## src/rtl/mc_sequencer.sv

```systemverilog
// mc_sequencer -- multi-cycle control sequencer for a small MIPS-style datapath.
//
// The FSM walks BOOT -> INTR -> FETCH -> DECODE -> EXEC -> MEM -> WB. Every
// instruction ends at a "boundary", where a pending INT diverts to INTR and
// otherwise the FSM returns to FETCH. The outputs are decoded from the state
// and the live IR fields (opCode/fnCode), zero and mem_ready. The IR holds the
// instruction until the boundary, so this block keeps no copy of the opcode.
//
// Ports:
//   clk, rst_n           clock, asynchronous active-low reset
//   INT                  level interrupt, sampled only at instruction boundaries
//   opCode, fnCode       ins[31:26], ins[5:0] from the IR
//   zero                 ALU zero flag (for beq)
//   mem_ready            memory handshake; the access completes on a high cycle
//   ir_we, pc_we, RegWrite, MemRead, MemWrite   datapath strobes
//   RegDst, ALUSrc, Mem2Reg                     datapath mux selects
//   op[2:0]              ALU op: 000 and, 001 or, 010 add, 110 sub, 111 slt
//   pc_sel[1:0]          0 PC+4, 1 branch target, 2 jump target, 3 entryPoint
//   state[2:0]           current FSM state, for debug
//   retired[31:0]        instructions retired (only with MC_SEQUENCER_RETIRE_CNT_EN)
//
// Optional feature macro: MC_SEQUENCER_RETIRE_CNT_EN adds the retired counter.

module mc_sequencer (
    input  logic       clk,
    input  logic       rst_n,
    input  logic       INT,
    input  logic [5:0] opCode,
    input  logic [5:0] fnCode,
    input  logic       zero,
    input  logic       mem_ready,
    output logic       ir_we,
    output logic       pc_we,
    output logic       RegWrite,
    output logic       MemRead,
    output logic       MemWrite,
    output logic       RegDst,
    output logic       ALUSrc,
    output logic       Mem2Reg,
    output logic [2:0] op,
    output logic [1:0] pc_sel,
    output logic [2:0] state
`ifdef MC_SEQUENCER_RETIRE_CNT_EN
    ,
    output logic [31:0] retired
`endif
);

    typedef enum logic [2:0] {
        BOOT   = 3'd0,
        FETCH  = 3'd1,
        DECODE = 3'd2,
        EXEC   = 3'd3,
        MEM    = 3'd4,
        WB     = 3'd5,
        INTR   = 3'd6,
        ILLEGAL = 3'd7
    } state_t;

    localparam logic [5:0] OP_RTYPE = 6'h00;
    localparam logic [5:0] OP_J     = 6'h02;
    localparam logic [5:0] OP_BEQ   = 6'h04;
    localparam logic [5:0] OP_ADDI  = 6'h08;
    localparam logic [5:0] OP_LW    = 6'h23;
    localparam logic [5:0] OP_SW    = 6'h2B;

    state_t cur, nxt;
    logic   boundary;   // the current cycle ends an instruction
    state_t bnd_state;

    assign state     = cur;
    assign bnd_state = INT ? INTR : FETCH;

    // R-type funct -> ALU op; unknown functs fall back to add.
    function automatic logic [2:0] alu_from_fn(input logic [5:0] fn);
        case (fn)
            6'h20:   alu_from_fn = 3'b010;
            6'h22:   alu_from_fn = 3'b110;
            6'h24:   alu_from_fn = 3'b000;
            6'h25:   alu_from_fn = 3'b001;
            6'h2A:   alu_from_fn = 3'b111;
            default: alu_from_fn = 3'b010;
        endcase
    endfunction

    always_comb begin
        ir_we    = 1'b0;
        pc_we    = 1'b0;
        RegWrite = 1'b0;
        MemRead  = 1'b0;
        MemWrite = 1'b0;
        RegDst   = 1'b0;
        ALUSrc   = 1'b0;
        Mem2Reg  = 1'b0;
        op       = 3'b000;
        pc_sel   = 2'd0;
        boundary = 1'b0;
        nxt      = cur;
        case (cur)
            BOOT: nxt = INTR;
            INTR: begin
                pc_we  = 1'b1;
                pc_sel = 2'd3;
                nxt    = FETCH;
            end
            FETCH: begin
                MemRead = 1'b1;
                ir_we   = mem_ready;
                pc_we   = mem_ready;
                if (mem_ready) nxt = DECODE;
            end
            DECODE: begin
                case (opCode)
                    OP_J: begin
                        pc_we    = 1'b1;
                        pc_sel   = 2'd2;
                        boundary = 1'b1;
                    end
                    OP_RTYPE, OP_BEQ, OP_ADDI, OP_LW, OP_SW: nxt = EXEC;
                    default: boundary = 1'b1;   // unsupported: retire as NOP
                endcase
            end
            EXEC: begin
                case (opCode)
                    OP_RTYPE: begin
                        op  = alu_from_fn(fnCode);
                        nxt = WB;
                    end
                    OP_LW, OP_SW: begin
                        ALUSrc = 1'b1;
                        op     = 3'b010;
                        nxt    = MEM;
                    end
                    OP_ADDI: begin
                        ALUSrc = 1'b1;
                        op     = 3'b010;
                        nxt    = WB;
                    end
                    OP_BEQ: begin
                        op       = 3'b110;
                        pc_sel   = 2'd1;
                        pc_we    = zero;
                        boundary = 1'b1;
                    end
                    default: boundary = 1'b1;
                endcase
            end
            MEM: begin
                MemRead  = (opCode == OP_LW);
                MemWrite = (opCode == OP_SW);
                if (mem_ready) begin
                    if (opCode == OP_LW) nxt = WB;
                    else                 boundary = 1'b1;
                end
            end
            WB: begin
                RegWrite = 1'b1;
                RegDst   = (opCode == OP_RTYPE);
                Mem2Reg  = (opCode == OP_LW);
                boundary = 1'b1;
            end
            default: nxt = BOOT;   // encoding 7 is never entered; recover
        endcase
        if (boundary) nxt = bnd_state;
    end

    always_ff @(posedge clk or negedge rst_n) begin
        if (!rst_n) cur <= BOOT;
        else        cur <= nxt;
    end

`ifdef MC_SEQUENCER_RETIRE_CNT_EN
    always_ff @(posedge clk or negedge rst_n) begin
        if (!rst_n)        retired <= 32'd0;
        else if (boundary) retired <= retired + 32'd1;
    end
`endif

endmodule

```

## config.mk

```make
export PLATFORM = ihp-sg13g2
export DESIGN_NAME = mc_sequencer
export DESIGN_NICKNAME = d
export VERILOG_FILES = /design/src/rtl/mc_sequencer.sv
export SDC_FILE = /design/constraint.sdc
export NUM_CORES = 1
export LEC_CHECK = 0
export BUFFER_PORTS_ARGS = -buffer_cell sg13g2_buf_2
export CELL_PAD_IN_SITES_DETAIL_PLACEMENT = 1
export CELL_PAD_IN_SITES_GLOBAL_PLACEMENT = 2
export CORE_AREA = 20 20 83 86
export CTS_BUF_LIST = sg13g2_buf_4
export DETAILED_ROUTE_END_ITERATION = 7
export DIE_AREA = 0 0 103 106
export HOLD_SLACK_MARGIN = 0.06
export PLACE_DENSITY = 0.87
export REMOVE_ABC_BUFFERS = 1
export SETUP_SLACK_MARGIN = 0.15
export SLEW_MARGIN = 15
export SYNTH_ARGS = -nofsm -noshare
export SYNTH_HDL_FRONTEND = slang
export SYNTH_SLANG_ARGS = --single-unit
```

## constraint.sdc

```tcl
create_clock -name clk -period 1.3 [get_ports clk]
set_input_delay 0.26 -clock clk [delete_from_list [all_inputs] [get_ports clk]]
set_output_delay 0.26 -clock clk [all_outputs]
set_load 0.005 [all_outputs]
```

==> results of run 1 <==
==> metal layers <==
| metal | global-route usage, % | share of wire (%) | routed length (µm) | up-vias |
|---|---|---|---|---|
| Metal1 | - | - | - | 360 |
| Metal2 | 10.2 | 64 | 1860 | 254 |
| Metal3 | 4.61 | 36 | 1060 | 0 |
| Metal4 | 0 | 0 | 0 | 0 |
| Metal5 | 0 | 0 | 0 | - |
==> report_power, final <==
group / switching [mW] / internal [mW] / total, mW
logic: 0.267 / 0.278 / 0.545
clock network: 0.0318 / 0.0860 / 0.118
registers: 0.0345 / 0.198 / 0.233
total: 0.333 / 0.563 / 0.896
==> through the flow <==
| step | power (mW) | setup TNS (ns) |
|---|---|---|
| 4_1_cts | 0.883 | 0 |
| 5_1_grt | 0.962 | -0.00838 |
| 3_5_place_dp | 0.726 | 0 |
| 3_3_place_gp | 0.717 | 0 |
| 2_1_floorplan | 0.508 | 0 |
| 6_report | 0.896 | 0 |
==> how the worst min path moves through the flow <==
stage / startpoint / endpoint / slack [ns] / cells past startpoint
5_1_grt: rst_n / state[2] / 0.29 / 1
3_5_place_dp: rst_n / state[1] / 0.44 / 1
3_3_place_gp: rst_n / state[2] / 0.44 / 1
2_1_floorplan: rst_n / state[0] / 0.36 / 0
4_1_cts: rst_n / state[1] / 0.29 / 1
6_report: rst_n / state[1] / 0.29 / 1
==> kinds of logic (layout without fill, tap and decap cells) <==
| logic type | Yosys count | count (layout) |
|---|---|---|
| AOI/OAI and AO/OA | 16 | 16 |
| buffers and inverters | 14 | 64 |
| DFF | 3 | 3 |
| muxes | 3 | 3 |
| and+or+nand+nor | 42 | 42 |
==> repair_timing <==
action / CTS / global route
endpoints found under the setup margin: 9 / 13
pin swaps: 6 / 10
gates resized for setup: 13 / 13
setup buffers: 4 / 5
endpoints found under the hold margin: 0 / 0
==> cell usage in the layout, fill, tap and decap left out, types with 3 or more instances in the layout <==
cell type and instances:
nor2_2 5, nor3_2 5, buf_4 3, buf_1 13, mux2_1 3, nor2b_1 4
and2_1 5, buf_2 34, inv_1 10, nor2_1 5, nand2_1 3, o21ai_1 5
a21oi_1 5
==> layout make-up <==
class                   count  area share (%)
multi-input cells          61            47.0
repair buffers             49            34.6
clock inverters             1           0.382
clock buffers               3            3.06
flip-flops and latches      3            10.4
inverters                  11            4.46
==> results.md, run 1 <==
- Nets: 146
- Skew-Pair Late Insertion Delay: 0.15 ns
- CTS clk-pin slew, worst paths: 0.03 ns
- Max-fanout violation count: 0
- Design area: 1420 µm²
- Syn. warnings: 1
- CTS tree: built
- DR vias: 614
- Pin slew with the least headroom to its limit: 0.227 ns
- R2r startpoint: state[1]
- Die width: 103 µm
- Post-place setup slack: 0.0388 ns
- Pwr dens: 629 nW/µm²
- Port Buffer Count: 32
- Largest family of logic cells by synthesized area: simple AND/OR/NAND/NOR gates
- Final Util: 37.7%
- Routed len/inst: 22.8 µm
- CP bufs+invs: 5
- Top-count cell post-synth: inv_1
- Cts hold-fix bufs: 0
- Top cell type's share of synthesized area: 17.5%
- Register area: 149 µm²
- Root Driver: buf_4
- Clock buffer depth: 2
- CP Data Arrival Time: 0.97 ns
- Iteration count of the initial detailed-routing pass: 4
- Tmin final: 1.23 ns
- Share of layout cells above drive strength 1: 45.3%
- Final antenna-violating net count: 0
- Crit path from: opCode[5]
- Post-Synthesis Cells: 78
- Multiplexer share of the synthesized area: 6.49%
- Placed instance area: 1140 µm²
- CP max-delay cell: nand3_1
- Global route total overflow: 0
- First-pass GRT wire length: 4260 µm
- Vias per inst: 4.80
- Tcrit/Tclk final: 95.0%
- Critical Path Fanout Max: 3
- Startpoint Class: primary input
- Maxcap violations: 0
- Final setup viols: 0
- FF+latch count, synth: 3
- Setup ws final: 0.0653 ns
- Final hold vios: 0
- Antenna violations before repair: 0
- Status: completed
- RSZ-0062 raised after global routing: true
- Family with the most delay on the worst path: buffers and inverters
- Maximum clock rate: 810 MHz
- Num CTS Buffers: 3
- Synthesis-to-finish area growth: 69.9%
- Die area: 10,900 µm²
- Slew Viols, Final: 0
- Number of diodes: 0
- Area contributors post-synth: dfrbpq_1 18%, nor2_1 8.7%, a21oi_1 7.6%
- HP Class: primary input to async pin
- Worst R2R Path Depth: 5
- Worst setup path end: op[1]
- Core ar.: 3770 µm²
- Hold Slack: 0.288 ns
- Crit path capture type: output pin
- GRT Overall Usage: 3.48%
- Max incr delay on CP: 0.13 ns
- Initial Util: 22.2%
- Routed WL: 2920 µm
- Maximum vdd ir drop: 2.87 mV
- Largest area contributor in the netlist: dfrbpq_1
- Crit path cell chain: buf_16 > buf_1 > nand3_1 > buf_1 > buf_1 > a21o_1 > a21oi_2 > buf_2
- Largest net degree at the start of global routing: 9
- Die H: 106 µm
- Max FFs per register: 3
- Syn_area_per_cell: 10.7 µm²
- Commonest cells in the netlist: 11 x inv_1, 10 x nor2_1, 7 x a21oi_1, 6 x nor3_1
- Max-slew headroom at the worst pin: 91.0%
- Fillers: 312
- Cell Count, Final, Fillers Out: 128
- Levels on crit path: 8
- Seq/Total Area, Yosys: 17.5%
- RePlAce Congestion: 0.526
- Tap cell count: 0
- R2R Setup Slk: 0.26 ns
- Synth Flop Type: dfrbpq_1
- Setup Crit Path Kind: primary input to output pin
- Ports: 33
- Xor/xnor share of the synthesized area: 0%
- Vias in the first global route: 692
- Remaining DRCs: 0
- Simple-gate share of the synthesized area: 44.6%
- Hpwl dp: 2340 µm
- DRT iter0 DRCs: 23
- WP data required: 1.04 ns
- Area of the multi-input gates: 670 µm²
- Sink Count: 3
- Reg2reg end: state[2]
- CTS H-tree lvls: 1
- Post-synthesis compound-gate area fraction: 19.0%
- Crit path top cell by count: buf_1
- Lkg Pwr: 139 nW
- Netlist Area Pre-Place: 838 µm²
- Worst Skew: 0.00124 ns
- Cell variety after synth: 21
- Number of instances in the placed design: 115
- FP Rows: 16
No activity file was read; power rests on OpenSTA's default activity.
==> run 2: changes to the inputs <==
- CORE_AREA: 20 20 83 86 -> unset
- CORE_MARGIN: unset -> 20
- CORE_UTILIZATION: unset -> 21
- CTS_BUF_LIST: sg13g2_buf_4 -> sg13g2_buf_2 sg13g2_buf_4 sg13g2_buf_8
- DIE_AREA: 0 0 103 106 -> unset
- PLACE_DENSITY: 0.87 -> 0.89
- clock period: 1.3 -> 1.1 ns (I/O delays scaled with it)
==> results.md, run 2 (synthesis results as in run 1) <==
- Worst Skew: 0.00263 ns
- First-pass GRT wire length: 4880 µm
- Remaining DRCs: 0
- Num CTS Buffers: 3
- GRT Overall Usage: 4.14%
- Routed len/inst: 22.9 µm
- Sink Count: 3
- Top layer in use: Metal4
- Slew Viols, Final: 0
- Reg2reg end: state[1]
- CP bufs+invs: 1
- RePlAce Congestion: 0.538
- Routed WL: 3210 µm
- Share of layout cells above drive strength 1: 46.4%
- Max FFs per register: 3
- Crit path capture type: output pin
- CTS clk-pin slew, worst paths: 0.04 ns
- CP Data Arrival Time: 0.95 ns
- Routed wl Metal4: 55 µm
- Root Driver: buf_2
- Vias in the first global route: 740
- CTS H-tree lvls: 1
- Setup ws final: -0.0657 ns
- Synthesis-to-finish area growth: 86.8%
- Ports: 33
- Nets: 158
- CP max-delay cell: dfrbpq_2
- Crit path cell chain: nor2b_2 > nand2_2 > nor2_2 > and3_1 > or3_1 > buf_2
- Vias per inst: 5.16
- Clock buffer depth: 2
- Iteration count of the initial detailed-routing pass: 4
- Skew-Pair Late Insertion Delay: 0.15 ns
- Family with the most delay on the worst path: simple AND/OR/NAND/NOR gates
- Tmin final: 1.17 ns
- DRT iter0 DRCs: 72
- CTS tree: built
- FP Rows: 16
- R2R Setup Slk: 0.04 ns
- Tcrit/Tclk final: 106%
- Wl on Metal2: 1950 µm
- Pwr dens: 736 nW/µm²
- Port Buffer Count: 32
- Largest net degree at the start of global routing: 8
- R2r startpoint: state[0]
- RSZ-0062 raised after global routing: true
- Initial Util: 22.0%
- DR vias: 722
- Total power: 1.15 mW
- Most frequent cells in the layout: 36 x buf_2, 23 x buf_1, 8 x inv_1
- Max incr delay on CP: 0.20 ns
- Fillers: 307
- Core ar.: 3800 µm²
- Die H: 103 µm
- Startpoint Class: flop
- Antenna violations before repair: 0
- Maxcap violations: 0
- Hold Slack: 0.255 ns
- Pin slew with the least headroom to its limit: 0.203 ns
- Maximum clock rate: 858 MHz
- Lkg Pwr: 133 nW
- Global route total overflow: 0
- Final hold vios: 0
- Number of diodes: 0
- Final antenna-violating net count: 0
- WP data required: 0.88 ns
- Die width: 103 µm
- Max-slew headroom at the worst pin: 91.9%
- Setup Crit Path Kind: flop to output pin
- Final setup viols: 6
- Final setup TNS: -0.172 ns
- Maximum vdd ir drop: 2.55 mV
- Max-fanout violation count: 0
- WL Metal3: 1200 µm
- Die area: 10,600 µm²
- HP Class: primary input to async pin
- Failing checks: setup timing
- Tap cell count: 0
- Critical Path Fanout Max: 2
- Commonest non-fill, non-tap cell in the layout: buf_2
- Area of the multi-input gates: 688 µm²
- Worst R2R Path Depth: 6
- Hpwl dp: 2560 µm
- Status: finished with violations
- Register area: 151 µm²
run 2: area by class of cell:
cell class | count | area share, %
Clock buffer | 3 | 1.74
Clock inverter | 1 | 0.348
Multi-Input combinational cell | 61 | 43.9
Inverter | 11 | 4.29
Sequential cell | 3 | 9.62
Timing Repair Buffer | 61 | 40.1
run 2: per-stage QoR:
| stage | instances | setup WS (ns) | area [µm²] | utilization [%] |
|---|---|---|---|---|
| final | 140 | -0.0657 | 1570 | 41.2 |
| after floorplan | 75 | 0.00923 | 795 | - |
| after detailed placement | 126 | -0.0941 | 1220 | 32.2 |
| after CTS | 138 | -0.0339 | 1500 | 39.5 |
| after global placement | 126 | -0.0698 | 1220 | 32.2 |
| after global routing | 140 | -0.129 | 1570 | 41.2 |
run 2: power breakdown:
| part | internal [mW] | switching [mW] |
|---|---|---|
| Sequential | 0.238 | 0.0567 |
| Combinational | 0.412 | 0.343 |
| Clock | 0.0561 | 0.0460 |
run 2: worst max-delay path by stage:
| stage | startpoint | to | cells past startpoint |
|---|---|---|---|
| floorplan | state[0] | pc_we | 5 |
| global placement | opCode[0] | pc_we | 7 |
| detailed placement | opCode[0] | op[0] | 7 |
| CTS | state[0] | pc_sel[0] | 6 |
| global route | state[0] | pc_we | 6 |
| finish | state[0] | pc_we | 6 |
run 2: what timing repair did:
action | 4_1_cts | 5_1_grt
resized for setup | 26 | 8
hold buffers | 0 | 0
setup buffers | 8 | 2
pin swaps | 14 | 4
setup endpoints to repair | 15 | 16
run 2: layer usage:
layer / vias to the layer above / track usage, %
Metal1: 385 / -
Metal2: 327 / 12.3
Metal3: 10 / 5.23
Metal4: 0 / 0
Metal5: - / 0
==> run 3: changes to the inputs <==
--- a/config.mk
+++ b/config.mk
@@ -10,8 +10,8 @@
 export CELL_PAD_IN_SITES_GLOBAL_PLACEMENT = 2
-export CORE_MARGIN = 20
-export CORE_UTILIZATION = 21
+export CORE_AREA = 20 20 83 86
 export CTS_BUF_LIST = sg13g2_buf_2 sg13g2_buf_4 sg13g2_buf_8
 export DETAILED_ROUTE_END_ITERATION = 7
+export DIE_AREA = 0 0 103 106
 export HOLD_SLACK_MARGIN = 0.06
-export PLACE_DENSITY = 0.89
+export PLACE_DENSITY = 0.87
 export REMOVE_ABC_BUFFERS = 1
==> constraint.sdc (replaced) <==
create_clock -name clk -period 1.33 [get_ports clk]
set_input_delay 0.0665 -clock clk [delete_from_list [all_inputs] [get_ports clk]]
set_output_delay 0.0665 -clock clk [all_outputs]
set_load 0.005 [all_outputs]
==> results.md, run 3 (synthesis results as in run 1) <==
- Vias in the first global route: 631
- Num CTS Buffers: 3
- HP Class: primary input to async pin
- Post CTS Setup Buffer Count: 0
- Fillers: 328
- Family with the most delay on the worst path: simple AND/OR/NAND/NOR gates
- FP Rows: 16
- Max incr delay on CP: 0.20 ns
- Maximum clock rate: 922 MHz
- Tap cell count: 0
- Remaining DRCs: 0
- CP Data Arrival Time: 1.02 ns
- Startpoint Class: flop
- Tcrit/Tclk final: 81.5%
- Routed WL: 2730 µm
- First-pass GRT wire length: 4140 µm
- CTS H-tree lvls: 1
- Final setup viols: 0
- Ports: 33
- Status: completed
- Design area: 1160 µm²
- Die width: 103 µm
- Routed len/inst: 23.5 µm
- Largest net degree at the start of global routing: 9
- Cts hold-fix bufs: 0
- Post-place setup slack: 0.281 ns
- Sink Count: 3
- Lkg Pwr: 151 nW
- Maxcap violations: 0
- Tmin final: 1.08 ns
- # resized after CTS: 0
- DRT iter0 DRCs: 42
- Pwr dens: 671 nW/µm²
- CP max-delay cell: dfrbpq_1
- Global route total overflow: 0
- Setup ws final: 0.245 ns
- Iteration count of the initial detailed-routing pass: 4
- Crit path capture type: output pin
- Skew-Pair Late Insertion Delay: 0.13 ns
- Max-slew headroom at the worst pin: 91.8%
- Vias per inst: 5.03
- Max FFs per register: 3
- Routed wl Metal4: 0 µm
- Final hold vios: 0
- Die H: 106 µm
- RSZ-0062 raised after global routing: false
- Wl on Metal2: 1740 µm
- Core ar.: 3770 µm²
- Most frequent cells in the layout: 35 x buf_2, 12 x inv_1, 10 x nor2_1
- Antenna violations before repair: 0
- CTS clk-pin slew, worst paths: 0.03 ns
- CTS tree: built
- Maximum vdd ir drop: 5.27 mV
- Crit path cell chain: nor2b_1 > nand2_2 > nor2_1 > inv_1 > nor4_1 > buf_2
- Root Driver: buf_2
- Critical Path Fanout Max: 4
- Setup Crit Path Kind: flop to output pin
- DR vias: 583
- Slew Viols, Final: 0
- Number of diodes: 0
- Synthesis-to-finish area growth: 38.1%
- Nets: 134
- Placed instance area: 1120 µm²
- WL Metal3: 991 µm
- Clock buffer depth: 2
- GRT Overall Usage: 3.45%
- Port Buffer Count: 32
- Commonest non-fill, non-tap cell in the layout: buf_2
- Initial Util: 22.2%
- Final Util: 30.7%
- Hpwl dp: 2410 µm
- CP bufs+invs: 2
- Pin slew with the least headroom to its limit: 0.206 ns
- Die area: 10,900 µm²
- WP data required: 1.26 ns
- Hold Slack: 0.115 ns
- Max-fanout violation count: 0
- Final antenna-violating net count: 0
- Share of layout cells above drive strength 1: 31.9%
- Final setup TNS: 0 ns
- Worst Skew: 0.000299 ns
- RePlAce Congestion: 0.513
## run 3: final timing paths
path                            end  cells after the start  slack (ns)      from
setup / recovery              op[0]                      6        0.25  state[0]
hold / removal             state[2]                      1        0.11     rst_n
setup reg to reg           state[1]                      5        0.28  state[0]
hold reg to reg            state[2]                      3        0.53  state[1]
max in group asynchronous  state[1]                      1        1.20     rst_n
min in group clk           state[2]                      2        0.15       INT
## run 3: area by class of cell
cell class | count | area (µm²) | share of cell area (%)
inverters | 11 | 59.9 | 5.17
repair buffers | 37 | 327 | 28.2
clock buffers | 3 | 27.2 | 2.35
clock inverters | 1 | 5.44 | 0.470
flip-flops and latches | 3 | 147 | 12.7
multi-input cells | 61 | 591 | 51.1
## run 3: metal layers
metal	vias up	track usage, %	part of all wire, %
Metal5	-	0	0
Metal4	0	0	0
Metal3	0	4.31	36
Metal2	245	10.4	64
Metal1	338	-	-
## run 3: metrics by stage
step           total power, mW  instances
2_1_floorplan            0.497         75
3_3_place_gp             0.689        112
3_5_place_dp             0.699        112
4_1_cts                  0.775        116
5_1_grt                  0.836        116
6_report                 0.776        116
## run 3: report_power, final
part | switching [mW] | total (mW) | internal [mW]
registers | 0.0376 | 0.228 | 0.191
logic | 0.238 | 0.475 | 0.237
clock network | 0.0267 | 0.0730 | 0.0461
total | 0.303 | 0.776 | 0.473
